This design was run with modified .lib files in place of the original ASAP7 PDK's. Gate delays, capacitances and power were changed (see the excerpt below), so these are not the results of the original ASAP7. The PDK's .lef, .gds and wire RC files are unchanged.

==> config.mk <==
export PLATFORM = asap7
export DESIGN_NAME = frame_pixel_streamer_flat
export DESIGN_NICKNAME = d
export VERILOG_FILES = /design/src/rtl/frame_pixel_streamer_pkg.sv /design/src/rtl/frame_pixel_streamer_if.sv /design/src/rtl/frame_pixel_streamer_skid_fifo.sv /design/src/rtl/frame_pixel_streamer.sv /design/src/flat_wrapper.sv
export SDC_FILE = /design/constraint.sdc
export NUM_CORES = 1
export LEC_CHECK = 0
export BUFFER_PORTS_ARGS = -buffer_cell BUFx4_ASAP7_75t_R
export CAP_MARGIN = 10
export CELL_PAD_IN_SITES_DETAIL_PLACEMENT = 0
export CELL_PAD_IN_SITES_GLOBAL_PLACEMENT = 1
export CORE_MARGIN = 2
export CORE_UTILIZATION = 48
export CORNER = WC
export CTS_CLUSTER_SIZE = 20
export DETAILED_ROUTE_END_ITERATION = 7
export PLACE_DENSITY = 0.8
export RECOVER_POWER = 100
export SYNTH_ARGS = -nofsm -noshare
export SYNTH_HDL_FRONTEND = slang
export SYNTH_SLANG_ARGS = --single-unit
export WC_NLDM_LIB_FILES = /design/modified/asap7sc7p5t_AO_RVT_SS_nldm_211120.lib /design/modified/asap7sc7p5t_INVBUF_RVT_SS_nldm_220122.lib /design/modified/asap7sc7p5t_OA_RVT_SS_nldm_211120.lib /design/modified/asap7sc7p5t_SIMPLE_RVT_SS_nldm_211120.lib /design/modified/asap7sc7p5t_SEQ_RVT_SS_nldm_220123.lib
==> constraint.sdc <==
# times in ps, capacitances in fF
create_clock -name clk -period 1120 [get_ports clk]
set_input_delay 112 -clock clk [delete_from_list [all_inputs] [get_ports clk]]
set_output_delay 112 -clock clk [all_outputs]
set_load 0.5 [all_outputs]
==> src/rtl/frame_pixel_streamer_pkg.sv <==
// Shared definitions for the frame pixel streamer.
//   state_e : streamer FSM states
//   entry_t : skid FIFO entry {sof, eol, eof, pix}, i.e. sof=bit 10, eol=9, eof=8, pix=7:0
//   MaxWidthDef / MaxHeightDef : default largest accepted frame dimensions
package frame_pixel_streamer_pkg;

  localparam int unsigned MaxWidthDef  = 1024;
  localparam int unsigned MaxHeightDef = 1024;
  localparam int unsigned DimW         = 12;

  typedef enum logic [1:0] {
    StIdle,
    StActive,
    StHblank,
    StDrain
  } state_e;

  typedef struct packed {
    logic       sof;
    logic       eol;
    logic       eof;
    logic [7:0] pix;
  } entry_t;

endpackage

==> src/rtl/frame_pixel_streamer_if.sv <==
// Frame RAM read port plus the tagged pixel output stream.
//   master : the streamer (drives RAM strobe/address and the pixel stream)
//   slave  : the environment (RAM data return and downstream ready)
interface frame_pixel_streamer_if #(
  parameter int unsigned ADDR_W = 20
);
  logic              mem_rd_en;
  logic [ADDR_W-1:0] mem_addr;
  logic [7:0]        mem_rd_data;
  logic              out_ready;
  logic [7:0]        data_out;
  logic              data_valid;
  logic              sof;
  logic              eol;
  logic              eof;

  modport master (
    output mem_rd_en, mem_addr, data_out, data_valid, sof, eol, eof,
    input  mem_rd_data, out_ready
  );

  modport slave (
    input  mem_rd_en, mem_addr, data_out, data_valid, sof, eol, eof,
    output mem_rd_data, out_ready
  );
endinterface

==> src/rtl/frame_pixel_streamer_skid_fifo.sv <==
// Two-entry skid FIFO of tagged pixels. The head entry is a register, so the
// consumer sees registered data/tags directly.
//   clk, rst_n : clock, async active-low reset
//   push, din  : write an entry (allowed when full only together with pop)
//   pop        : drop the head entry (caller only pops when not empty)
//   head       : current head entry
//   count      : number of stored entries (0..2)
//   empty      : count == 0
module frame_pixel_streamer_skid_fifo
  import frame_pixel_streamer_pkg::*;
(
  input  logic       clk,
  input  logic       rst_n,
  input  logic       push,
  input  entry_t     din,
  input  logic       pop,
  output entry_t     head,
  output logic [1:0] count,
  output logic       empty
);

  entry_t     mem_q [2];
  logic       wr_ptr_q;
  logic       rd_ptr_q;
  logic [1:0] count_q;

  always_ff @(posedge clk or negedge rst_n) begin
    if (!rst_n) begin
      mem_q[0] <= '0;
      mem_q[1] <= '0;
      wr_ptr_q <= 1'b0;
      rd_ptr_q <= 1'b0;
      count_q  <= 2'd0;
    end else begin
      // When full, wr_ptr equals rd_ptr: a push+pop overwrites the slot being freed.
      if (push) begin
        mem_q[wr_ptr_q] <= din;
        wr_ptr_q        <= ~wr_ptr_q;
      end
      if (pop) begin
        rd_ptr_q <= ~rd_ptr_q;
      end
      count_q <= count_q + {1'b0, push} - {1'b0, pop};
    end
  end

  assign head  = mem_q[rd_ptr_q];
  assign count = count_q;
  assign empty = (count_q == 2'd0);

endmodule

==> src/rtl/frame_pixel_streamer.sv <==
// Raster pixel source: reads one 8-bit frame from a synchronous-read RAM in raster
// order and streams it with sof/eol/eof tags, per-row blanking and ready backpressure.
//   clk, rst_n                  : clock, async active-low reset
//   start                       : frame request, sampled only when idle
//   frame_base/img_width/img_height/hblank : frame parameters, latched on accepted start
//   busy                        : accepted start until frame_done
//   frame_done                  : one-cycle pulse once the frame has fully drained
//   bus                         : RAM read port and output stream (master side)
module frame_pixel_streamer
  import frame_pixel_streamer_pkg::*;
#(
  parameter int unsigned MAX_WIDTH  = MaxWidthDef,
  parameter int unsigned MAX_HEIGHT = MaxHeightDef,
  parameter int unsigned ADDR_W     = 20
) (
  input  logic                clk,
  input  logic                rst_n,
  input  logic                start,
  input  logic [ADDR_W-1:0]   frame_base,
  input  logic [DimW-1:0]     img_width,
  input  logic [DimW-1:0]     img_height,
  input  logic [7:0]          hblank,
  output logic                busy,
  output logic                frame_done,
  frame_pixel_streamer_if.master bus
);

  localparam logic [DimW-1:0] MaxW = DimW'(MAX_WIDTH);
  localparam logic [DimW-1:0] MaxH = DimW'(MAX_HEIGHT);

  state_e            state_q;
  logic [DimW-1:0]   width_q, height_q, col_q, row_q;
  logic [7:0]        hblank_q, blank_cnt_q;
  logic [ADDR_W-1:0] addr_q;
  logic              outstanding_q;
  logic              pend_sof_q, pend_eol_q, pend_eof_q;
  logic              busy_q, done_q;

  entry_t     head;
  logic [1:0] fifo_count;
  logic       fifo_empty;
  logic       pop, issue, last_col, last_row, size_ok, drained;

  always_comb begin
    pop      = !fifo_empty && bus.out_ready;
    last_col = (col_q == width_q - 12'd1);
    last_row = (row_q == height_q - 12'd1);
    // Credit: buffered + in-flight, net of this cycle's pop, must leave room for one more.
    issue    = (state_q == StActive) &&
               (({1'b0, fifo_count} + {2'b0, outstanding_q}) < (3'd2 + {2'b0, pop}));
    size_ok  = (img_width != '0) && (img_width <= MaxW) &&
               (img_height != '0) && (img_height <= MaxH);
    // No reads in drain, so after this edge the FIFO is empty iff it holds only the popped beat.
    drained  = !outstanding_q && (fifo_count == {1'b0, pop});
  end

  always_ff @(posedge clk or negedge rst_n) begin
    if (!rst_n) begin
      state_q       <= StIdle;
      width_q       <= '0;
      height_q      <= '0;
      hblank_q      <= '0;
      blank_cnt_q   <= '0;
      col_q         <= '0;
      row_q         <= '0;
      addr_q        <= '0;
      outstanding_q <= 1'b0;
      pend_sof_q    <= 1'b0;
      pend_eol_q    <= 1'b0;
      pend_eof_q    <= 1'b0;
      busy_q        <= 1'b0;
      done_q        <= 1'b0;
    end else begin
      done_q        <= 1'b0;
      outstanding_q <= issue;
      unique case (state_q)
        StIdle: begin
          if (start && size_ok) begin
            width_q  <= img_width;
            height_q <= img_height;
            hblank_q <= hblank;
            addr_q   <= frame_base;
            col_q    <= '0;
            row_q    <= '0;
            busy_q   <= 1'b1;
            state_q  <= StActive;
          end
        end
        StActive: begin
          if (issue) begin
            // Tags travel with the read and are joined with the returning pixel.
            pend_sof_q <= (row_q == '0) && (col_q == '0);
            pend_eol_q <= last_col;
            pend_eof_q <= last_col && last_row;
            addr_q     <= addr_q + ADDR_W'(1);
            if (last_col) begin
              col_q <= '0;
              row_q <= row_q + 12'd1;
              if (last_row) begin
                state_q <= StDrain;
              end else if (hblank_q != '0) begin
                blank_cnt_q <= hblank_q - 8'd1;
                state_q     <= StHblank;
              end
            end else begin
              col_q <= col_q + 12'd1;
            end
          end
        end
        StHblank: begin
          if (blank_cnt_q == '0) begin
            state_q <= StActive;
          end else begin
            blank_cnt_q <= blank_cnt_q - 8'd1;
          end
        end
        StDrain: begin
          if (drained) begin
            done_q  <= 1'b1;
            busy_q  <= 1'b0;
            state_q <= StIdle;
          end
        end
      endcase
    end
  end

  frame_pixel_streamer_skid_fifo u_fifo (
    .clk   (clk),
    .rst_n (rst_n),
    .push  (outstanding_q),
    .din   ('{sof: pend_sof_q, eol: pend_eol_q, eof: pend_eof_q, pix: bus.mem_rd_data}),
    .pop   (pop),
    .head  (head),
    .count (fifo_count),
    .empty (fifo_empty)
  );

  // Read strobe is decoded from registered state so the first read lands in the cycle after start.
  assign bus.mem_rd_en  = issue;
  assign bus.mem_addr   = addr_q;
  assign bus.data_valid = !fifo_empty;
  assign bus.data_out   = head.pix;
  assign bus.sof        = head.sof;
  assign bus.eol        = head.eol;
  assign bus.eof        = head.eof;
  assign busy           = busy_q;
  assign frame_done     = done_q;

endmodule

==> src/flat_wrapper.sv <==
// flat-port wrapper written by rule: the top's interface ports become plain ports
module frame_pixel_streamer_flat import frame_pixel_streamer_pkg::*;
#(
  parameter int unsigned MAX_WIDTH  = MaxWidthDef,
  parameter int unsigned MAX_HEIGHT = MaxHeightDef,
  parameter int unsigned ADDR_W     = 20
)
  (clk, rst_n, start, frame_base, img_width, img_height, hblank, busy, frame_done, bus_mem_rd_en, bus_mem_addr, bus_data_out, bus_data_valid, bus_sof, bus_eol, bus_eof, bus_mem_rd_data, bus_out_ready);
  frame_pixel_streamer_if #(.ADDR_W(ADDR_W)) bus_i ();
  input  logic clk;
  input  logic rst_n;
  input  logic start;
  input  logic [ADDR_W-1:0] frame_base;
  input  logic [DimW-1:0] img_width;
  input  logic [DimW-1:0] img_height;
  input  logic [7:0] hblank;
  output logic busy;
  output logic frame_done;
  output wire logic [$bits(bus_i.mem_rd_en)-1:0] bus_mem_rd_en;
  output wire logic [$bits(bus_i.mem_addr)-1:0] bus_mem_addr;
  output wire logic [$bits(bus_i.data_out)-1:0] bus_data_out;
  output wire logic [$bits(bus_i.data_valid)-1:0] bus_data_valid;
  output wire logic [$bits(bus_i.sof)-1:0] bus_sof;
  output wire logic [$bits(bus_i.eol)-1:0] bus_eol;
  output wire logic [$bits(bus_i.eof)-1:0] bus_eof;
  input wire logic [$bits(bus_i.mem_rd_data)-1:0] bus_mem_rd_data;
  input wire logic [$bits(bus_i.out_ready)-1:0] bus_out_ready;
  assign bus_mem_rd_en = bus_i.mem_rd_en;
  assign bus_mem_addr = bus_i.mem_addr;
  assign bus_data_out = bus_i.data_out;
  assign bus_data_valid = bus_i.data_valid;
  assign bus_sof = bus_i.sof;
  assign bus_eol = bus_i.eol;
  assign bus_eof = bus_i.eof;
  assign bus_i.mem_rd_data = bus_mem_rd_data;
  assign bus_i.out_ready = bus_out_ready;
  frame_pixel_streamer #(.MAX_WIDTH(MAX_WIDTH), .MAX_HEIGHT(MAX_HEIGHT), .ADDR_W(ADDR_W)) u_core (.clk(clk), .rst_n(rst_n), .start(start), .frame_base(frame_base), .img_width(img_width), .img_height(img_height), .hblank(hblank), .busy(busy), .frame_done(frame_done), .bus(bus_i));
endmodule
==> asap7_excerpts/config.mk <==
# Excerpt of asap7/config.mk
# A value set with ?= is a default, which the design's own settings replace.
export DONT_USE_CELLS          = *x1p*_ASAP7* *xp*_ASAP7*
export DONT_USE_CELLS          += SDF* ICG*
export IO_PLACER_H             ?= M4
export IO_PLACER_V             ?= M5
export PLACE_DENSITY ?= 0.60
export MIN_ROUTING_LAYER       ?= M2
export MIN_CLK_ROUTING_LAYER   ?= M4
export MAX_ROUTING_LAYER       ?= M7
==> asap7_excerpts/tech.lef <==
# Excerpt of asap7/lef/asap7_tech_1x_201209.lef
LAYER M2
  TYPE ROUTING ;
  DIRECTION HORIZONTAL ;
  WIDTH 0.018 ;
  PITCH 0.045 0.036 ;
END M2
LAYER M3
  TYPE ROUTING ;
  DIRECTION VERTICAL ;
  PITCH 0.036 ;
  WIDTH 0.018 ;
END M3
LAYER M4
  TYPE ROUTING ;
  DIRECTION HORIZONTAL ;
  PITCH 0.048 ;
  WIDTH 0.024 ;
END M4
LAYER M5
  TYPE ROUTING ;
  DIRECTION VERTICAL ;
  PITCH 0.048 ;
  WIDTH 0.024 ;
END M5
LAYER M6
  TYPE ROUTING ;
  DIRECTION HORIZONTAL ;
  PITCH 0.064 ;
  WIDTH 0.032 ;
END M6
LAYER M7
  TYPE ROUTING ;
  DIRECTION VERTICAL ;
  PITCH 0.064 ;
  WIDTH 0.032 ;
  TYPE ROUTING ;
  DIRECTION VERTICAL ;
END M7
# Excerpt of asap7/lef/asap7sc7p5t_28_R_1x_220121a.lef
SITE asap7sc7p5t
  CLASS CORE ;
  SIZE 0.054 BY 0.270 ;
END asap7sc7p5t
==> asap7_excerpts/setRC.tcl <==
# Excerpt of asap7/setRC.tcl
# Resistance in kohm and capacitance in fF, per um of wire. Final timing uses extracted values instead.
set_layer_rc -layer M2 -resistance 4.62311E-02 -capacitance 1.84542E-01
set_layer_rc -layer M3 -resistance 3.63251E-02 -capacitance 1.53955E-01
set_layer_rc -layer M4 -resistance 2.03083E-02 -capacitance 1.89434E-01
set_layer_rc -layer M5 -resistance 1.93005E-02 -capacitance 1.71593E-01
set_layer_rc -layer M6 -resistance 1.18619E-02 -capacitance 1.76146E-01
set_layer_rc -layer M7 -resistance 1.25311E-02 -capacitance 1.47030E-01
set_wire_rc -signal -resistance 3.23151E-02 -capacitance 1.73323E-01
set_wire_rc -clock -resistance 5.13971E-02 -capacitance 1.44549E-01
==> asap7_excerpts/modified/cells.lib <==
/* modified .lib (not the original values) */
/* Excerpt of the modified library that the flow read. It holds, for a selection of cell families,
   the type with the most total area after synthesis of run 1. It also covers part of the worst
   setup path after layout of run 1. Some of that path's arcs have their delay table, with only the
   index points near the path's slews and loads. Of an arc's conditions, only those that set its
   delay on the path are kept. Further tables are examples, with their first few index points only.
   Units and nominal conditions, the same in each file, are given once. Other cells, attributes and
   tables are omitted. */
/* /design/modified/asap7sc7p5t_AO_RVT_SS_nldm_211120.lib (modified) */
library (asap7sc7p5t_AO_RVT_SS_nldm_211120) {
  delay_model : table_lookup;
  capacitive_load_unit (1,ff);
  leakage_power_unit : "1pW";
  time_unit : "1ps";
  voltage_unit : "1V";
  nom_voltage : 0.63;
  lu_table_template (delay_template_7x7_x1) {
    variable_1 : input_net_transition;
    variable_2 : total_output_net_capacitance;
  }
  power_lut_template (power_template_7x7_x1) {
    variable_1 : input_transition_time;
    variable_2 : total_output_net_capacitance;
  }
  cell (AO21x1_ASAP7_75t_R) {
    area : 0.08748;
    leakage_power () {
      value : 2680.56;
    }
    pin (Y) {
      direction : output;
      function : "(A1 * A2) + (B)";
      max_capacitance : 46.08;
      internal_power () {
        related_pin : "B";
        when : "(!A1 * !A2)";
        rise_power (power_template_7x7_x1) {
          index_1 ("5, 10");
          index_2 ("0.72, 1.44");
          values ( \
            "0.0652282, 0.067368", \
            "0.0633388, 0.0655614" \
          );
        }
      }
    }
    pin (A1) {
      direction : input;
      capacitance : 0.432185;
      rise_capacitance : 0.432185;
      fall_capacitance : 0.42593;
    }
    pin (A2) {
      direction : input;
      capacitance : 0.443732;
      rise_capacitance : 0.443532;
      fall_capacitance : 0.443732;
    }
    pin (B) {
      direction : input;
      capacitance : 0.444478;
      rise_capacitance : 0.441286;
      fall_capacitance : 0.444478;
    }
  }
  cell (AO221x2_ASAP7_75t_R) {
    area : 0.16038;
    pin (Y) {
      direction : output;
      function : "(A1 * A2) + (B1 * B2) + (C)";
      max_capacitance : 92.16;
      timing () {
        related_pin : "B1";
        timing_sense : positive_unate;
        timing_type : combinational;
        when : "(A1 * !A2 * B2 * !C)";
        cell_fall (delay_template_7x7_x1) {
          index_1 ("20, 40");
          index_2 ("1.44, 2.88");
          values ( \
            "67.3228, 75.1683", \
            "73.5897, 81.4122" \
          );
        }
      }
    }
    pin (A1) {
      direction : input;
      capacitance : 0.36665;
      rise_capacitance : 0.363143;
      fall_capacitance : 0.36665;
    }
    pin (A2) {
      direction : input;
      capacitance : 0.33984;
      rise_capacitance : 0.339258;
      fall_capacitance : 0.33984;
    }
    pin (B1) {
      direction : input;
      capacitance : 0.406195;
      rise_capacitance : 0.405944;
      fall_capacitance : 0.406195;
    }
    pin (B2) {
      direction : input;
      capacitance : 0.378494;
      rise_capacitance : 0.378494;
      fall_capacitance : 0.37531;
    }
    pin (C) {
      direction : input;
      capacitance : 0.376162;
      rise_capacitance : 0.372874;
      fall_capacitance : 0.376162;
    }
  }
}
/* /design/modified/asap7sc7p5t_INVBUF_RVT_SS_nldm_220122.lib (modified) */
library (asap7sc7p5t_INVBUF_RVT_SS_nldm_211120) {
  lu_table_template (delay_template_7x7_x1) {
    variable_1 : input_net_transition;
    variable_2 : total_output_net_capacitance;
  }
  cell (BUFx2_ASAP7_75t_R) {
    area : 0.0729;
    leakage_power () {
      value : 5129.65;
    }
    pin (Y) {
      direction : output;
      function : "A";
      max_capacitance : 92.16;
      timing () {
        related_pin : "A";
        timing_sense : positive_unate;
        timing_type : combinational;
        cell_rise (delay_template_7x7_x1) {
          index_1 ("5, 10, 20");
          index_2 ("1.44, 2.88, 5.76");
          values ( \
            "29.2885, 35.6458, 47.2385", \
            "31.565, 37.9507, 49.4242", \
            "35.8764, 42.2045, 53.8079" \
          );
        }
      }
    }
    pin (A) {
      direction : input;
      capacitance : 0.531825;
      rise_capacitance : 0.531825;
      fall_capacitance : 0.531694;
    }
  }
  cell (INVx1_ASAP7_75t_R) {
    area : 0.04374;
    leakage_power () {
      value : 1046.59;
    }
    pin (Y) {
      direction : output;
      function : "!A";
      max_capacitance : 46.08;
      timing () {
        related_pin : "A";
        timing_sense : negative_unate;
        timing_type : combinational;
        cell_rise (delay_template_7x7_x1) {
          index_1 ("5, 10, 20");
          index_2 ("0.72, 1.44, 2.88");
          values ( \
            "13.1156, 19.3028, 31.5199", \
            "15.4513, 21.6811, 33.9123", \
            "20.0772, 26.438, 38.6966" \
          );
        }
      }
    }
    pin (A) {
      direction : input;
      capacitance : 0.434075;
      rise_capacitance : 0.434075;
      fall_capacitance : 0.433584;
    }
  }
}
/* /design/modified/asap7sc7p5t_OA_RVT_SS_nldm_211120.lib (modified) */
library (asap7sc7p5t_OA_RVT_SS_nldm_211120) {
  lu_table_template (delay_template_7x7_x1) {
    variable_1 : input_net_transition;
    variable_2 : total_output_net_capacitance;
  }
  cell (OA211x2_ASAP7_75t_R) {
    area : 0.11664;
    pin (Y) {
      direction : output;
      function : "(A1 * B * C) + (A2 * B * C)";
      max_capacitance : 92.16;
      timing () {
        related_pin : "B";
        timing_sense : positive_unate;
        timing_type : combinational;
        when : "(A1 * A2 * C)";
        cell_fall (delay_template_7x7_x1) {
          index_1 ("20, 40, 80, 160");
          index_2 ("1.44, 2.88");
          values ( \
            "99.023, 109.726", \
            "111.105, 121.801", \
            "137.251, 147.664", \
            "181.537, 192.994" \
          );
        }
      }
    }
    pin (A1) {
      direction : input;
      capacitance : 0.321288;
      rise_capacitance : 0.319538;
      fall_capacitance : 0.321288;
    }
    pin (A2) {
      direction : input;
      capacitance : 0.341796;
      rise_capacitance : 0.341796;
      fall_capacitance : 0.341477;
    }
    pin (B) {
      direction : input;
      capacitance : 0.259109;
      rise_capacitance : 0.259109;
      fall_capacitance : 0.255554;
    }
    pin (C) {
      direction : input;
      capacitance : 0.266361;
      rise_capacitance : 0.266361;
      fall_capacitance : 0.261471;
    }
  }
  cell (OA21x2_ASAP7_75t_R) {
    area : 0.10206;
    leakage_power () {
      value : 3394.12;
    }
    pin (Y) {
      direction : output;
      function : "(A1 * B) + (A2 * B)";
      max_capacitance : 92.16;
    }
    pin (A1) {
      direction : input;
      capacitance : 0.364234;
      rise_capacitance : 0.360915;
      fall_capacitance : 0.364234;
    }
    pin (A2) {
      direction : input;
      capacitance : 0.385476;
      rise_capacitance : 0.385476;
      fall_capacitance : 0.384923;
    }
    pin (B) {
      direction : input;
      capacitance : 0.377442;
      rise_capacitance : 0.377442;
      fall_capacitance : 0.373138;
    }
  }
}
/* /design/modified/asap7sc7p5t_SIMPLE_RVT_SS_nldm_211120.lib (modified) */
library (asap7sc7p5t_SIMPLE_RVT_SS_nldm_211120) {
  lu_table_template (delay_template_7x7_x1) {
    variable_1 : input_net_transition;
    variable_2 : total_output_net_capacitance;
  }
  power_lut_template (power_template_7x7_x1) {
    variable_1 : input_transition_time;
    variable_2 : total_output_net_capacitance;
  }
  cell (AND4x1_ASAP7_75t_R) {
    area : 0.10206;
    leakage_power () {
      value : 3430.83;
    }
    pin (Y) {
      direction : output;
      function : "(A * B * C * D)";
      max_capacitance : 46.08;
    }
    pin (A) {
      direction : input;
      capacitance : 0.486694;
      rise_capacitance : 0.486115;
      fall_capacitance : 0.486694;
    }
    pin (B) {
      direction : input;
      capacitance : 0.449628;
      rise_capacitance : 0.449628;
      fall_capacitance : 0.441876;
    }
    pin (C) {
      direction : input;
      capacitance : 0.446432;
      rise_capacitance : 0.446432;
      fall_capacitance : 0.437332;
    }
    pin (D) {
      direction : input;
      capacitance : 0.463303;
      rise_capacitance : 0.463303;
      fall_capacitance : 0.453026;
    }
  }
  cell (AND5x1_ASAP7_75t_R) {
    area : 0.11664;
    pin (Y) {
      direction : output;
      function : "(A * B * C * D * E)";
      max_capacitance : 368.64;
      timing () {
        related_pin : "B";
        timing_sense : positive_unate;
        timing_type : combinational;
        cell_rise (delay_template_7x7_x1) {
          index_1 ("80, 160");
          index_2 ("5.76, 11.52");
          values ( \
            "215.152, 293.381", \
            "242.962, 322.322" \
          );
        }
      }
    }
    pin (A) {
      direction : input;
      capacitance : 0.423301;
      rise_capacitance : 0.421764;
      fall_capacitance : 0.423301;
    }
    pin (B) {
      direction : input;
      capacitance : 0.381116;
      rise_capacitance : 0.381116;
      fall_capacitance : 0.372792;
    }
    pin (C) {
      direction : input;
      capacitance : 0.379951;
      rise_capacitance : 0.379951;
      fall_capacitance : 0.370141;
    }
    pin (D) {
      direction : input;
      capacitance : 0.379697;
      rise_capacitance : 0.379697;
      fall_capacitance : 0.370433;
    }
    pin (E) {
      direction : input;
      capacitance : 0.413155;
      rise_capacitance : 0.413155;
      fall_capacitance : 0.401872;
    }
  }
  cell (NAND2x1_ASAP7_75t_R) {
    area : 0.08748;
    leakage_power () {
      value : 1448.26;
    }
    pin (Y) {
      direction : output;
      function : "(!A) + (!B)";
      max_capacitance : 46.08;
      timing () {
        related_pin : "A";
        timing_sense : negative_unate;
        timing_type : combinational;
        cell_rise (delay_template_7x7_x1) {
          index_1 ("5, 10");
          index_2 ("0.72, 1.44, 2.88");
          values ( \
            "16.4549, 21.6725, 31.8878", \
            "18.2623, 23.5247, 33.7825" \
          );
        }
      }
    }
    pin (A) {
      direction : input;
      capacitance : 0.887903;
      rise_capacitance : 0.887903;
      fall_capacitance : 0.856723;
    }
    pin (B) {
      direction : input;
      capacitance : 0.887466;
      rise_capacitance : 0.887378;
      fall_capacitance : 0.887466;
    }
  }
  cell (NOR2x1_ASAP7_75t_R) {
    area : 0.08748;
    leakage_power () {
      value : 3935.86;
    }
    pin (Y) {
      direction : output;
      function : "(!A * !B)";
      max_capacitance : 46.08;
      timing () {
        related_pin : "A";
        timing_sense : negative_unate;
        timing_type : combinational;
        cell_rise (delay_template_7x7_x1) {
          index_1 ("10, 20, 40");
          index_2 ("0.72, 1.44, 2.88");
          values ( \
            "21.0287, 27.3529, 39.8222", \
            "24.843, 31.2144, 43.7596", \
            "30.0992, 37.6765, 50.8568" \
          );
        }
      }
      internal_power () {
        related_pin : "B";
        rise_power (power_template_7x7_x1) {
          index_1 ("5, 10");
          index_2 ("0.72, 1.44");
          values ( \
            "0.14146, 0.143519", \
            "0.137667, 0.140137" \
          );
        }
      }
    }
    pin (A) {
      direction : input;
      capacitance : 0.752164;
      rise_capacitance : 0.730474;
      fall_capacitance : 0.752164;
    }
    pin (B) {
      direction : input;
      capacitance : 0.764523;
      rise_capacitance : 0.764523;
      fall_capacitance : 0.763145;
    }
  }
  cell (OR4x1_ASAP7_75t_R) {
    area : 0.10206;
    leakage_power () {
      value : 1972.93;
    }
    pin (Y) {
      direction : output;
      function : "(A) + (B) + (C) + (D)";
      max_capacitance : 46.08;
      timing () {
        related_pin : "A";
        timing_sense : positive_unate;
        timing_type : combinational;
        cell_rise (delay_template_7x7_x1) {
          index_1 ("5, 10");
          index_2 ("0.72, 1.44");
          values ( \
            "20.4932, 25.6808", \
            "22.4854, 27.674" \
          );
        }
      }
    }
    pin (A) {
      direction : input;
      capacitance : 0.393331;
      rise_capacitance : 0.393331;
      fall_capacitance : 0.391331;
    }
    pin (B) {
      direction : input;
      capacitance : 0.362015;
      rise_capacitance : 0.357472;
      fall_capacitance : 0.362015;
    }
    pin (C) {
      direction : input;
      capacitance : 0.359156;
      rise_capacitance : 0.353542;
      fall_capacitance : 0.359156;
    }
    pin (D) {
      direction : input;
      capacitance : 0.372712;
      rise_capacitance : 0.365857;
      fall_capacitance : 0.372712;
    }
  }
  cell (TIEHIx1_ASAP7_75t_R) {
    area : 0.04374;
    leakage_power () {
      value : 2.99058;
    }
    pin (H) {
      direction : output;
      function : "1";
    }
  }
  cell (XNOR2x2_ASAP7_75t_R) {
    area : 0.16038;
    leakage_power () {
      value : 6428.72;
    }
    pin (Y) {
      direction : output;
      function : "(A * B) + (!A * !B)";
      max_capacitance : 92.16;
    }
    pin (A) {
      direction : input;
      capacitance : 0.640556;
      rise_capacitance : 0.639978;
      fall_capacitance : 0.640556;
    }
    pin (B) {
      direction : input;
      capacitance : 0.609742;
      rise_capacitance : 0.609742;
      fall_capacitance : 0.54929;
    }
  }
  cell (XOR2x2_ASAP7_75t_R) {
    area : 0.16038;
    pin (Y) {
      direction : output;
      function : "(A * !B) + (!A * B)";
      max_capacitance : 92.16;
      timing () {
        related_pin : "B";
        timing_sense : negative_unate;
        timing_type : combinational;
        when : "A";
        cell_fall (delay_template_7x7_x1) {
          index_1 ("40, 80, 160, 320");
          index_2 ("1.44, 2.88, 5.76");
          values ( \
            "70.2237, 76.8851, 88.2866", \
            "79.7253, 86.3965, 97.8087", \
            "92.809, 99.5218, 110.99", \
            "109.9, 116.711, 128.281" \
          );
        }
      }
    }
    pin (A) {
      direction : input;
      capacitance : 0.601551;
      rise_capacitance : 0.55629;
      fall_capacitance : 0.601551;
    }
    pin (B) {
      direction : input;
      capacitance : 0.639821;
      rise_capacitance : 0.639821;
      fall_capacitance : 0.634138;
    }
  }
}
/* /design/modified/asap7sc7p5t_SEQ_RVT_SS_nldm_220123.lib (modified) */
library (asap7sc7p5t_SEQ_RVT_SS_nldm_220123) {
  lu_table_template (delay_template_7x7) {
    variable_1 : input_net_transition;
    variable_2 : total_output_net_capacitance;
  }
  power_lut_template (passive_power_template_7x1) {
    variable_1 : input_transition_time;
  }
  cell (DFFASRHQNx1_ASAP7_75t_R) {
    area : 0.37908;
    leakage_power () {
      value : 10571.6;
    }
    pin (QN) {
      direction : output;
      function : "IQN";
      max_capacitance : 46.08;
      timing () {
        related_pin : "CLK";
        timing_sense : non_unate;
        timing_type : rising_edge;
        cell_rise (delay_template_7x7) {
          index_1 ("10, 20, 40, 80");
          index_2 ("1.44, 2.88, 5.76");
          values ( \
            "161.403, 186.878, 229.051", \
            "168.446, 193.923, 236.097", \
            "181.528, 207, 249.189", \
            "202.128, 227.605, 269.794" \
          );
        }
      }
    }
    pin (CLK) {
      direction : input;
      capacitance : 0.412283;
      rise_capacitance : 0.412283;
      fall_capacitance : 0.411726;
      internal_power () {
        when : "(!D * !RESETN * !SETN * !QN)";
        rise_power (passive_power_template_7x1) {
          index_1 ("5, 10, 20");
          values ( \
            "0.210145, 0.208589, 0.206124" \
          );
        }
      }
    }
    pin (D) {
      direction : input;
      capacitance : 0.50142;
      rise_capacitance : 0.50142;
      fall_capacitance : 0.495608;
    }
    pin (RESETN) {
      direction : input;
      capacitance : 0.668824;
      rise_capacitance : 0.668824;
      fall_capacitance : 0.666013;
    }
    pin (SETN) {
      direction : input;
      capacitance : 0.975089;
      rise_capacitance : 0.975089;
      fall_capacitance : 0.974605;
    }
    ff (IQN,IQNN) {
      clear : "!SETN";
      clocked_on : "CLK";
      next_state : "!D";
      preset : "!RESETN";
    }
  }
}
# results with the modified .lib
* The excerpt's cells in the synthesized netlist of run 1
** Instances and area
- DFFASRHQNx1 :: count 118, area of all instances 44.731 sq um
- AO21x1 :: count 93, area of all instances 8.136 sq um
- NOR2x1 :: count 66, area of all instances 5.774 sq um
- BUFx2 :: count 74, area of all instances 5.395 sq um
- XNOR2x2 :: count 33, area of all instances 5.293 sq um
- OA21x2 :: count 46, area of all instances 4.695 sq um
- INVx1 :: count 85, area of all instances 3.718 sq um
- AND4x1 :: count 33, area of all instances 3.368 sq um
- NAND2x1 :: count 37, area of all instances 3.237 sq um
- XOR2x2 :: count 15, area of all instances 2.406 sq um
- AND5x1 :: count 17, area of all instances 1.983 sq um
- OA211x2 :: count 17, area of all instances 1.983 sq um
- OR4x1 :: count 19, area of all instances 1.939 sq um
- AO221x2 :: count 1, area of all instances 0.160 sq um
- TIEHIx1 :: count 1, area of all instances 0.044 sq um
- other types (25) :: count 180, area of all instances 20.120 sq um
- all cells :: count 835, area of all instances 112.980 sq um

* Slew, load and delay along the final worst setup path of run 1
With extracted wires. A load is pins plus wire; the timer also models wire resistance, so a delay can differ from the table's value at that load.
** Start of the path
- Path type :: register to register
- Launch clock arrival :: 153.3 ps
** Arc by arc
- DFFASRHQNx1 :: pins CLK->QN, edges rise->rise, input wire delay 0.0 ps, slew at the input 25.8 ps, load 2.70 fF, cell delay 194.4 ps, arrival at the output 347.8 ps
- AND5x1 :: pins B->Y, edges rise->rise, input wire delay 0.3 ps, slew at the input 113.7 ps, load 2.34 fF, cell delay 180.0 ps, arrival at the output 528.1 ps
- AND4x1 :: pins C->Y, edges rise->rise, input wire delay 0.3 ps, slew at the input 101.3 ps, load 2.01 fF, cell delay 146.1 ps, arrival at the output 674.5 ps
- XOR2x2 :: pins B->Y, edges rise->fall, input wire delay 0.2 ps, slew at the input 90.0 ps, load 0.55 fF, cell delay 77.2 ps, arrival at the output 751.9 ps
- AO221x2 :: pins B1->Y, edges fall->fall, input wire delay 0.0 ps, slew at the input 26.6 ps, load 2.18 fF, cell delay 73.4 ps, arrival at the output 825.3 ps
- AO21x1 :: pins A2->Y, edges fall->fall, input wire delay 0.1 ps, slew at the input 33.1 ps, load 6.74 fF, cell delay 82.1 ps, arrival at the output 907.5 ps
- OA211x2 :: pins B->Y, edges fall->fall, input wire delay 0.5 ps, slew at the input 95.1 ps, load 1.71 fF, cell delay 147.6 ps, arrival at the output 1055.6 ps
- OA211x2 :: pins B->Y, edges fall->fall, input wire delay 0.1 ps, slew at the input 45.1 ps, load 0.77 fF, cell delay 109.5 ps, arrival at the output 1165.1 ps
- NOR2x1 :: pins A->Y, edges fall->rise, input wire delay 0.0 ps, slew at the input 35.8 ps, load 0.54 fF, cell delay 27.2 ps, arrival at the output 1192.3 ps
** At the end point
- Data arrival time :: 1192.4 ps
- Required time :: 1212.9 ps
- Slack :: 20.5 ps

# results with the modified .lib
==> results_dict.tcl, run 1 <==
set metrics [dict create \
    status "finished, violations left" \
    violations "slew limit" \
    ant_nets 0 \
    synth_top_area_cell "DFFASRHQNx1" \
    grt_pass1_wl_mm 3.81 \
    diodes 0 \
    design.core.area_um2 231 \
    via_count 8363 \
    instances_no_fill 1194 \
    pwr-share-comb_pct 38.6 \
    hold_class "input port to flip-flop" \
    synth_top_area_share_pct 39.6 \
    pre_cts_ws_ps 0.937 \
    grt_remaining_overflow 0 \
    hold_depth 4 \
    power_switching_mw 0.110 \
    fin_skew_ps 9.34 \
    hold_violations 0 \
    clock_latency_ps 154 \
    rr_worst_depth 8 \
    dp.cells 1124 \
    synth.yosys.seq_area_share_pct 39.6 \
    synth_area_leaders "DFFASRHQNx1 (40%), AO21x1 (7.2%), NOR2x1 (5.1%), BUFx2 (4.8%), XNOR2x2 (4.7%)" \
    leakagePower_nw 3490 \
    drt_wl_total_mm 2.43 \
    die_h_um 19.3 \
    syn_area_um2 113 \
    drt_iter0_markers 182 \
    fin_crit_sh_pct 98.2 \
    drc 0 \
    holdPathEnd "u_core.bus.mem_addr[17]" \
    arrival_ps 1192 \
    track_usage_pct 7.86 \
    reg2reg_from "u_core.width_q[1]" \
    crit_type "flip-flop to flip-flop" \
    switching_share_pct 33.8 \
    crit_required_ps 1213 \
    clk_pin_slew_ps 26 \
    relSlewSlack_pct -54.9 \
    synth_area_per_cell_um2 0.135 \
    r2r_slack_ps 21 \
    fin_nets 1134 \
    min_period_ps 1099 \
    fp-row-count 56 \
    hp-start "frame_base[17]" \
    syn2layout_area_growth_pct 20.0 \
    clock-root-buffer "BUFx4" \
    drive_above_1_share_pct 34.3 \
    tritoncts "built" \
    io_pins 99 \
    p_seq_share_pct 35.3 \
    clk_path_buf_depth 2 \
    tightest_slew_ps 496 \
    async_flop_share_pct 100 \
    grt_pass1_vias 7600 \
    drv_slew 120 \
    portBuffers 98 \
    grt_max_degree 64 \
    drt_pass1_iterations 4 \
    end_kind "flip-flop" \
    crit_path_max_fanout 8 \
    initial_core_util_pct 48.9 \
    finalHoldWorstSlack_ps 21.8 \
    start_kind "flip-flop" \
    clockPowerShare_pct 26.1 \
    die_area_um2 374 \
    ir_drop_v 0.00139 \
    cts_buffers 17 \
    finalSetupViolCount 0 \
    ys.warnings.count 1 \
    die_w_um 19.3 \
    dp_hpwl_mm 1.76 \
    cts_max_level 4 \
    routedWlPerCell_um 2.04 \
    yosysUniqueCellTypes 40 \
    maxCapViolCount 0 \
    via_per_inst 7.00 \
    r2r-end "u_core.state_q[0]" \
    yosys_most_used_dff "DFFASRHQNx1" \
    place_congestion 0.569 \
    fin_ws_ps 20.5 \
    synth_seq_cells 118 \
    synth_cells 835 \
    setup_tns_ps 0 \
    finalPower_mw 0.326 \
    cts_sinks 118 \
    power_density_nw_per_um2 2400 \
    fmax_mhz 910 \
    rsz0062_at_grt "no" \
    p_int_mw 0.212 \
]
==> synth_stat cells (2+ instances only) <==
cell and number:
OAI21x1 18, NOR2x1 66, BUFx6f 2, AO21x1 93
OR3x1 22, AOI22x1 2, AO22x1 10, AO221x1 2
XNOR2x2 33, AND5x1 17, OR4x1 19, DFFASRHQNx1 118
AOI21x1 16, OAI22x1 5, NAND2x1 37, OA211x2 17
OA21x2 46, OR2x2 13, AND2x2 31, AOI211x1 5
OR5x1 2, NAND3x1 3, AND4x1 33, NOR3x1 3
XOR2x2 15, BUFx2 74, BUFx3 2, AO32x1 9
AND3x1 26, INVx1 85, AND5x2 2
==> placed cells by master (no fill, tap or decap), drive strengths merged <==
master / netlist / layout
AND2: 32 / 32
AND3: 27 / 27
AND4: 33 / 33
AND5: 19 / 20
AO21: 93 / 93
AO211: 1 / 1
AO22: 10 / 10
AO221: 3 / 3
AO32: 9 / 9
AOI21: 16 / 16
AOI211: 5 / 5
AOI22: 2 / 2
AOI221: 1 / 1
BUF: 79 / 194
DFFASRHQN: 118 / 118
INV: 85 / 99
NAND2: 37 / 37
NAND3: 3 / 3
NOR2: 66 / 66
NOR3: 3 / 3
OA21: 46 / 46
OA211: 17 / 17
OA22: 1 / 1
OA31: 1 / 1
OAI21: 18 / 18
OAI22: 5 / 5
OR2: 13 / 13
OR3: 22 / 22
OR4: 19 / 19
OR5: 2 / 2
TIEHI: 1 / 118
XNOR2: 33 / 33
XOR2: 15 / 15
==> power groups by stage <==
stage / sequential, mW / clock [mW] / combinational, mW
3_5_place_dp: 0.117 / 0 / 0.125
4_1_cts: 0.115 / 0.0868 / 0.128
6_report: 0.115 / 0.0852 / 0.126
5_1_grt: 0.116 / 0.0901 / 0.134
3_3_place_gp: 0.117 / 0 / 0.124
2_1_floorplan: 0.117 / 0 / 0.101
==> area by class of cell <==
type	count	area, µm²
tap	112	3.27
inverter	85	3.72
clock inverter	14	1.02
fill	1300	95.5
sequential	118	44.7
clock buffer	17	3.37
timing repair buffer	177	15.8
tie	118	5.16
multi-input combinational	553	58.5
==> cell families after synthesis <==
group / share of synthesized area [%]
buffers and inverters: 8.71
AND/OR/NAND/NOR: 23.3
flip-flops: 39.6
other: 0.0387
AO/OA/AOI/OAI: 21.5
XOR/XNOR: 6.81
==> metrics by stage <==
step	instance area, µm²	util [%]
floorplan	118	-
global placement	128	55.6
detailed placement	128	55.6
CTS	136	58.7
global route	136	58.7
finish	136	58.7
==> metal layers <==
layer | up-vias | wire length [µm] | track usage [%]
M4 | 81 | 182 | 1.96
M3 | 419 | 1170 | 15.5
M6 | 0 | 0 | 0
M7 | - | 0 | 0
M5 | 0 | 85 | 2.41
M1 | 3224 | - | -
M2 | 4639 | 996 | 18.5
==> worst max-delay path: stages, from the launching register on <==
cell and delay [ps]:
DFFASRHQNx1 194, AND5x1 180, AND4x1 146, XOR2x2 77
AO221x2 73, AO21x1 82, OA211x2 148, OA211x2 109
NOR2x1 27
==> repair_timing <==
action,in CTS,in global routing
hold buffers,34,0
setup buffers,3,1
pin swaps,1,1
endpoints found under the setup margin,2,2
hold endpoints to repair,94,0
gates cloned,0,1
==> how the worst max path moves through the flow <==
stage                 startpoint               endpoint  slack [ps]  cells past startpoint
2_1_floorplan  u_core.width_q[2]  u_core.blank_cnt_q[4]          50                     11
3_3_place_gp   u_core.width_q[4]  u_core.blank_cnt_q[0]          13                      8
3_5_place_dp   u_core.width_q[4]  u_core.blank_cnt_q[0]         0.9                      8
4_1_cts        u_core.width_q[0]  u_core.blank_cnt_q[0]          16                      9
5_1_grt        u_core.width_q[3]      u_core.state_q[0]           2                      8
6_report       u_core.width_q[1]      u_core.state_q[0]          21                      8
==> flip-flops by register name, indices dropped and copies added, names as in the netlist <==
signal and flops:
u_core.height_q 12, u_core.col_q 12, u_core.u_fifo.rd_ptr_q 1, u_core.hblank_q 8, u_core.width_q 12, u_core.u_fifo.count 2, u_core.pend_sof_q 1, u_core.outstanding_q 1
u_core.pend_eol_q 1, u_core.row_q 12, u_core.blank_cnt_q 8, u_core.busy 1, u_core.u_fifo.mem_q 22, u_core.frame_done 1, u_core.state_q 2, u_core.bus.mem_addr 20
u_core.pend_eof_q 1, u_core.u_fifo.wr_ptr_q 1
(Power assumes the default switching activity.)
==> run 2, diff against run 1 <==
ABC_AREA = 1   (was not set)
# results with the modified .lib
==> run 2 against run 1 <==
  * Wire length shrank 6.0%
  * Critical path depth grew 3
  * Clock power grew 12%
  * The flow still finishes with violations (slew limit)
  * Final area grew 7.2%
  * Synthesized cell count grew 12%
==> results_dict.tcl, run 2 <==
set metrics [dict create \
    instances_no_fill 1316 \
    finalSetupViolCount 0 \
    hold_violations 0 \
    cts_setup_buffers 0 \
    dp_hpwl_mm 1.71 \
    drt_wl_total_mm 2.28 \
    cts_buffers 17 \
    setup_tns_ps 0 \
    clock_latency_ps 157 \
    maxCapViolCount 0 \
    grt_max_degree 61 \
    syn_area_um2 120 \
    syn2layout_area_growth_pct 20.9 \
    cts_sinks 118 \
    tightest_slew_ps 469 \
    clock-root-buffer "BUFx4" \
    place_congestion 0.533 \
    mostFrequentLayoutCell "INVx1" \
    synth_top_area_share_pct 37.2 \
    ant_nets 0 \
    arrival_ps 1104 \
    ir_drop_v 0.00148 \
    rsz0062_at_grt "no" \
    dp.cells 1238 \
    ys.warnings.count 1 \
    fin_ws_ps 110 \
    die_w_um 19.8 \
    design_area_um2 145 \
    grt_pass1_vias 7496 \
    clk_pin_slew_ps 29 \
    largest_register_ffs 22 \
    fin_nets 1251 \
    clk_path_buf_depth 2 \
    synth.yosys.seq_area_share_pct 37.2 \
    fin_skew_ps 10.8 \
    hold_class "input port to flip-flop" \
    synth_cells 932 \
    portBuffers 98 \
    crit_path_max_fanout 17 \
    power_density_nw_per_um2 4050 \
    routedWlPerCell_um 1.73 \
    pre_cts_ws_ps 144 \
    largest-register "u_core.u_fifo.mem_q" \
    track_usage_pct 7.16 \
    end_kind "flip-flop" \
    fp-row-count 58 \
    r2r_slack_ps 110 \
    io_pins 99 \
    synth_top_area_cell "DFFASRHQNx1" \
    drt_pass1_iterations 4 \
    async_flop_share_pct 100 \
    crit_end "u_core.blank_cnt_q[5]" \
    die_h_um 19.8 \
    via_per_inst 6.38 \
    reg2reg_from "u_core.height_q[0]" \
    diodes 0 \
    drv_slew 137 \
    synth_seq_cells 118 \
    min_period_ps 1010 \
    netlist_top_cells_count "INVx1 (137), NOR2x1 (130), NAND2x1 (119), DFFASRHQNx1 (118), AO21x1 (100)" \
    drt_iter0_markers 160 \
    initial_core_util_pct 48.7 \
    start_kind "flip-flop" \
    design.core.area_um2 247 \
    yosys_most_used_dff "DFFASRHQNx1" \
    post_dp_cell_area_um2 137 \
    drc 0 \
    cts_max_level 4 \
    ctsHoldBuffers 46 \
    yosys.cell_count.top_type "INVx1" \
    fillers 1402 \
    crit_start "u_core.height_q[0]" \
    relSlewSlack_pct -46.5 \
    grt_remaining_overflow 0 \
    die_area_um2 393 \
    fmax_mhz 990 \
    leakagePower_nw 3040 \
    drive_above_1_share_pct 22.0 \
    violations "slew limit" \
    via_count 8392 \
    fin_crit_sh_pct 90.2 \
    final_core_util_pct 58.8 \
    rr_worst_depth 11 \
    final_cell_mix "INVx1 (137), NOR2x1 (132), NAND2x1 (119)" \
    crit_required_ps 1214 \
    crit_type "flip-flop to flip-flop" \
    yosysUniqueCellTypes 36 \
    grt_pass1_wl_mm 3.70 \
    tritoncts "built" \
    r2r-end "u_core.blank_cnt_q[5]" \
    status "finished, violations left" \
    synth_area_per_cell_um2 0.129 \
    synth_area_leaders "DFFASRHQNx1 (37%), NOR2x1 (9.5%), NAND2x1 (8.7%), AO21x1 (7.3%), AOI21x1 (7.1%)" \
]
-- run 2: changes by cell type after synthesis, sizes merged, moves of 27 or more --
cell,delta
NAND2,+85
NOR2,+67
INV,+60
AOI21,+57
BUF,-40
OA21,-36
NAND3,+35
AND4,-27
-- run 2: critical path, cell delays in order (launching register included) --
cell,delay [ps]
DFFASRHQNx1,253
NAND2x2,69
NOR2x1,101
NAND3x2,61
NOR2x1,60
NAND2x1,32
NOR2x1,32
NOR2x1,35
AOI211x1,41
NAND3x1,172
NAND3x1,52
NAND2x2,35
-- run 2: report_power, final --
group	switching (mW)	leakage, nW	internal, mW
combinational	0.157	2100	0.146
sequential	0.0400	709	0.147
clock	0.0467	233	0.0481
total	0.244	3040	0.341
-- run 2: logic make-up (layout without fill, tap and decap cells) --
| group | after synthesis | after routing | share of synthesized area, % |
|---|---|---|---|
| compound gates | 222 | 222 | 19.7 |
| buf+inv | 184 | 335 | 8.17 |
| simple gates | 377 | 377 | 30.8 |
| other cells | 1 | 118 | 0.0364 |
| flops | 118 | 118 | 37.2 |
| xor+xnor | 30 | 30 | 4.00 |
-- run 2: how the worst min path moves through the flow --
stage,start,end,cells after the start
6_report,hblank[5],u_core.hblank_q[5],3
5_1_grt,hblank[5],u_core.hblank_q[5],3
4_1_cts,img_width[5],u_core.width_q[5],3
3_5_place_dp,rst_n,u_core.u_fifo.mem_q[16],1
3_3_place_gp,rst_n,u_core.u_fifo.mem_q[16],1
2_1_floorplan,rst_n,u_core.blank_cnt_q[0],0
-- run 2: area by class of cell --
type                            count  area (µm²)  share of cell area [%]
Clock inverter                     15        2.48                    1.71
Multi-Input combinational cell    629        65.3                    45.0
Tie cell                          118        5.16                    3.55
Inverter                          145        6.49                    4.47
Clock buffer                       17        3.37                    2.32
Timing Repair Buffer              158        14.3                    9.88
Tap cell                          116        3.38                    2.33
Sequential cell                   118        44.7                    30.8
-- run 2: per-stage QoR --
step	hold WS [ps]	total power, mW
4_1_cts	16.1	0.594
3_3_place_gp	107	0.494
2_1_floorplan	58.6	0.443
5_1_grt	9.72	0.617
3_5_place_dp	105	0.496
6_report	19.6	0.588
-- run 2: metal layers --
layer	up-vias	global-route usage (%)	wire, µm
M4	56	2.09	180
M7	-	0	0
M6	0	0	0
M2	4600	18.1	1000
M5	0	1.82	62
M3	357	13.2	1040
M1	3379	-	-
==> run 3, diff against run 2 <==
SYNTH_HIERARCHICAL = 1   (was not set)
SYNTH_MINIMUM_KEEP_SIZE = 0   (was not set)
# results with the modified .lib
==> run 3 against run 2 <==
  * The run still ends with slew limit unresolved
  * Wire length grew 0.44%
  * Sequential share of layout area grew 0.090 points
  * Final area shrank 0.29%
  * Non-clock buffer count grew 6
  * Global-route usage shrank 0.12 points
  * Combinational power grew 3%
  * Core utilization shrank 0.57 points
  * Largest power group unchanged
==> results_dict.tcl, run 3 <==
set metrics [dict create \
    status "finished, violations left" \
    violations "slew limit" \
    start_kind "flip-flop" \
    grt_remaining_overflow 0 \
    clk_path_buf_depth 2 \
    hold_violations 0 \
    drv_slew 189 \
    syn2layout_area_growth_pct 18.4 \
    syn_area_um2 122 \
    switching_share_pct 40.4 \
    tightest_slew_ps 518 \
    drt_iter0_markers 194 \
    clock_latency_ps 155 \
    track_usage_pct 7.04 \
    finalSetupViolCount 0 \
    grt_pass1_vias 7638 \
    synth_xor_area_share_pct 5.40 \
    diodes 0 \
    fin_crit_sh_pct 93.1 \
    pwr-share-comb_pct 52.9 \
    synth_top_area_cell "DFFASRHQNx1" \
    design.core.area_um2 249 \
    ys.warnings.count 34 \
    drt_pass1_iterations 4 \
    synth_area_per_cell_um2 0.131 \
    synth_seq_cells 118 \
    relSlewSlack_pct -61.8 \
    yosys.cell_count.top_type "INVx1" \
    grt_max_degree 67 \
    drc 0 \
    synth-simple-area-share_pct 31.1 \
    die_h_um 20.0 \
    critPathSlowestCell "DFFASRHQNx1" \
    routedWlPerCell_um 1.75 \
    path_cells "NAND2x2 -> NOR2x1 -> NAND2x1 -> XOR2x2 -> XOR2x1 -> NAND2x1 -> NOR2x2 -> NAND3x1 -> NAND3x1 -> NAND2x2" \
    yosys_most_used_dff "DFFASRHQNx1" \
    synth_comb_area_leader "simple AND/OR/NAND/NOR gates" \
    via_count 8256 \
    initial_core_util_pct 49.2 \
    cp_top_family "simple AND/OR/NAND/NOR gates" \
    via_per_inst 6.28 \
    setup_tns_ps 0 \
    clk_pin_slew_ps 28 \
    yosysUniqueCellTypes 40 \
    portBuffers 98 \
    m3WireLength_mm 1.09 \
    synth.yosys.seq_area_share_pct 36.6 \
    cts_buffers 17 \
    critPathBufInv 0 \
    crit_path_max_fanout 16 \
    largest-register "u_core/u_fifo/mem_q" \
    post_dp_cell_area_um2 137 \
    synth_fa_ha_area_share_pct 0 \
    mostFrequentLayoutCell "INVx1" \
    clock-root-buffer "BUFx4" \
    p_seq_share_pct 32.1 \
    fin_nets 1249 \
    p_int_mw 0.350 \
    crit_type "flip-flop to flip-flop" \
    cts_sinks 118 \
    rsz0062_at_grt "no" \
    hold_class "input port to flip-flop" \
    io_pins 99 \
    die_w_um 20.0 \
    fillers 1367 \
    netlist_top_cells_count "INVx1 (144), NAND2x1 (129), NOR2x1 (128), DFFASRHQNx1 (118), AO21x1 (75)" \
    max_stage_delay_ps 246 \
    maxCapViolCount 0 \
    end_kind "flip-flop" \
    synth_cells 931 \
    synth_top_area_share_pct 36.6 \
    fin_skew_ps 12.2 \
    arrival_ps 1133 \
    power_density_nw_per_um2 4080 \
    drt_wl_total_mm 2.29 \
    clockPowerShare_pct 14.9 \
    leakagePower_nw 3120 \
    cts_max_level 4 \
    ant_nets 0 \
    dp_hpwl_mm 1.75 \
    ir_drop_v 0.00197 \
    tritoncts "built" \
    synth_compound_area_share_pct 17.4 \
    m2_length_um 942 \
    fmax_mhz 959 \
    design_area_um2 145 \
    crit_required_ps 1211 \
    grt_pass1_wl_mm 3.77 \
    place_congestion 0.552 \
    synth_area_leaders "DFFASRHQNx1 (37%), NAND2x1 (9.2%), NOR2x1 (9.2%), AOI21x1 (5.4%), AO21x1 (5.4%)" \
    final_cell_mix "INVx1 (145), NOR2x1 (131), NAND2x1 (131)" \
    fp-row-count 58 \
    min_period_ps 1042 \
    die_area_um2 399 \
    drive_above_1_share_pct 24.0 \
    largest_register_ffs 22 \
    power_switching_mw 0.239 \
    async_flop_share_pct 100 \
    dr_wl_m4_um 193 \
]
## run 3: cell count changes after synthesis, sizes merged, moves of 6 or more
cell    change
AO21       -24
AOI21      -16
NAND2      +15
OR3        -12
OA21       +10
AND2        -9
AOI221      +7
XNOR2       +7
AOI211      -6
BUF         +6
INV         +6
## run 3: per-stage QoR
stage	cells	setup WS, ps	power, mW	util [%]	hold slack (ps)
after floorplan	1047	240	0.469	-	58.6
after global placement	1232	157	0.505	55.2	132
after detailed placement	1232	136	0.508	55.2	133
after CTS	1311	43.2	0.599	58.5	4.17
after global routing	1314	33.6	0.622	58.3	14.8
final	1314	77.7	0.592	58.3	21.6
## run 3: metal layers
layer	up-vias	GRT usage, %	part of all wire, %
M7	-	0	0
M6	0	0	0
M5	0	1.69	2.8
M4	49	2.58	8.4
M3	356	13.6	48
M2	4522	16.5	41
M1	3329	-	-
## run 3: cell type report
type	instances	area [µm²]	share of cell area, %
multi-input combinational	615	65.3	45.1
sequential	118	44.7	30.9
timing repair buffer	164	14.8	10.2
inverter	151	6.77	4.67
tie	118	5.16	3.56
tap	116	3.38	2.34
clock buffer	17	3.37	2.33
clock inverter	15	1.28	0.886
## run 3: kinds of logic (layout without fill, tap and decap cells)
logic type,count (synthesis),count (layout)
other,2,118
buffers and inverters,196,347
and+or+nand+nor,380,380
xor gates and xnor gates,41,41
DFF,118,118
AOI/OAI and AO/OA,194,194
## run 3: path summary, 6_finish.rpt
kind	startpoint	end	slack, ps	cells after the start
setup / recovery	u_core/height_q[1]	u_core/blank_cnt_q[5]	78	10
hold / removal	frame_base[16]	u_core/bus.mem_addr[16]	22	4
setup reg to reg	u_core/height_q[1]	u_core/blank_cnt_q[5]	78	10
hold reg to reg	u_core/busy	u_core/busy	154	1
max in group asynchronous	rst_n	u_core/state_q[0]	846	4
min in group asynchronous	rst_n	u_core/col_q[0]	92	4
## run 3: timing repair
action                                  4_1_cts  5_1_grt
hold buffers                                 47        1
endpoints found under the setup margin        0        1
endpoints found under the hold margin       111        5
setup buffers                                 0        2
## run 3: power groups by stage
stage | Sequential, mW | Combinational, mW | Clock, mW
2_1_floorplan | 0.186 | 0.284 | 0
3_3_place_gp | 0.193 | 0.312 | 0
3_5_place_dp | 0.193 | 0.315 | 0
4_1_cts | 0.191 | 0.318 | 0.0898
5_1_grt | 0.194 | 0.335 | 0.0933
6_report | 0.190 | 0.313 | 0.0882
## run 3: tightest hold or removal path, stage by stage
cell	delay, ps
BUFx2	27
BUFx4	45
AOI22x1	22
NAND2x1	16
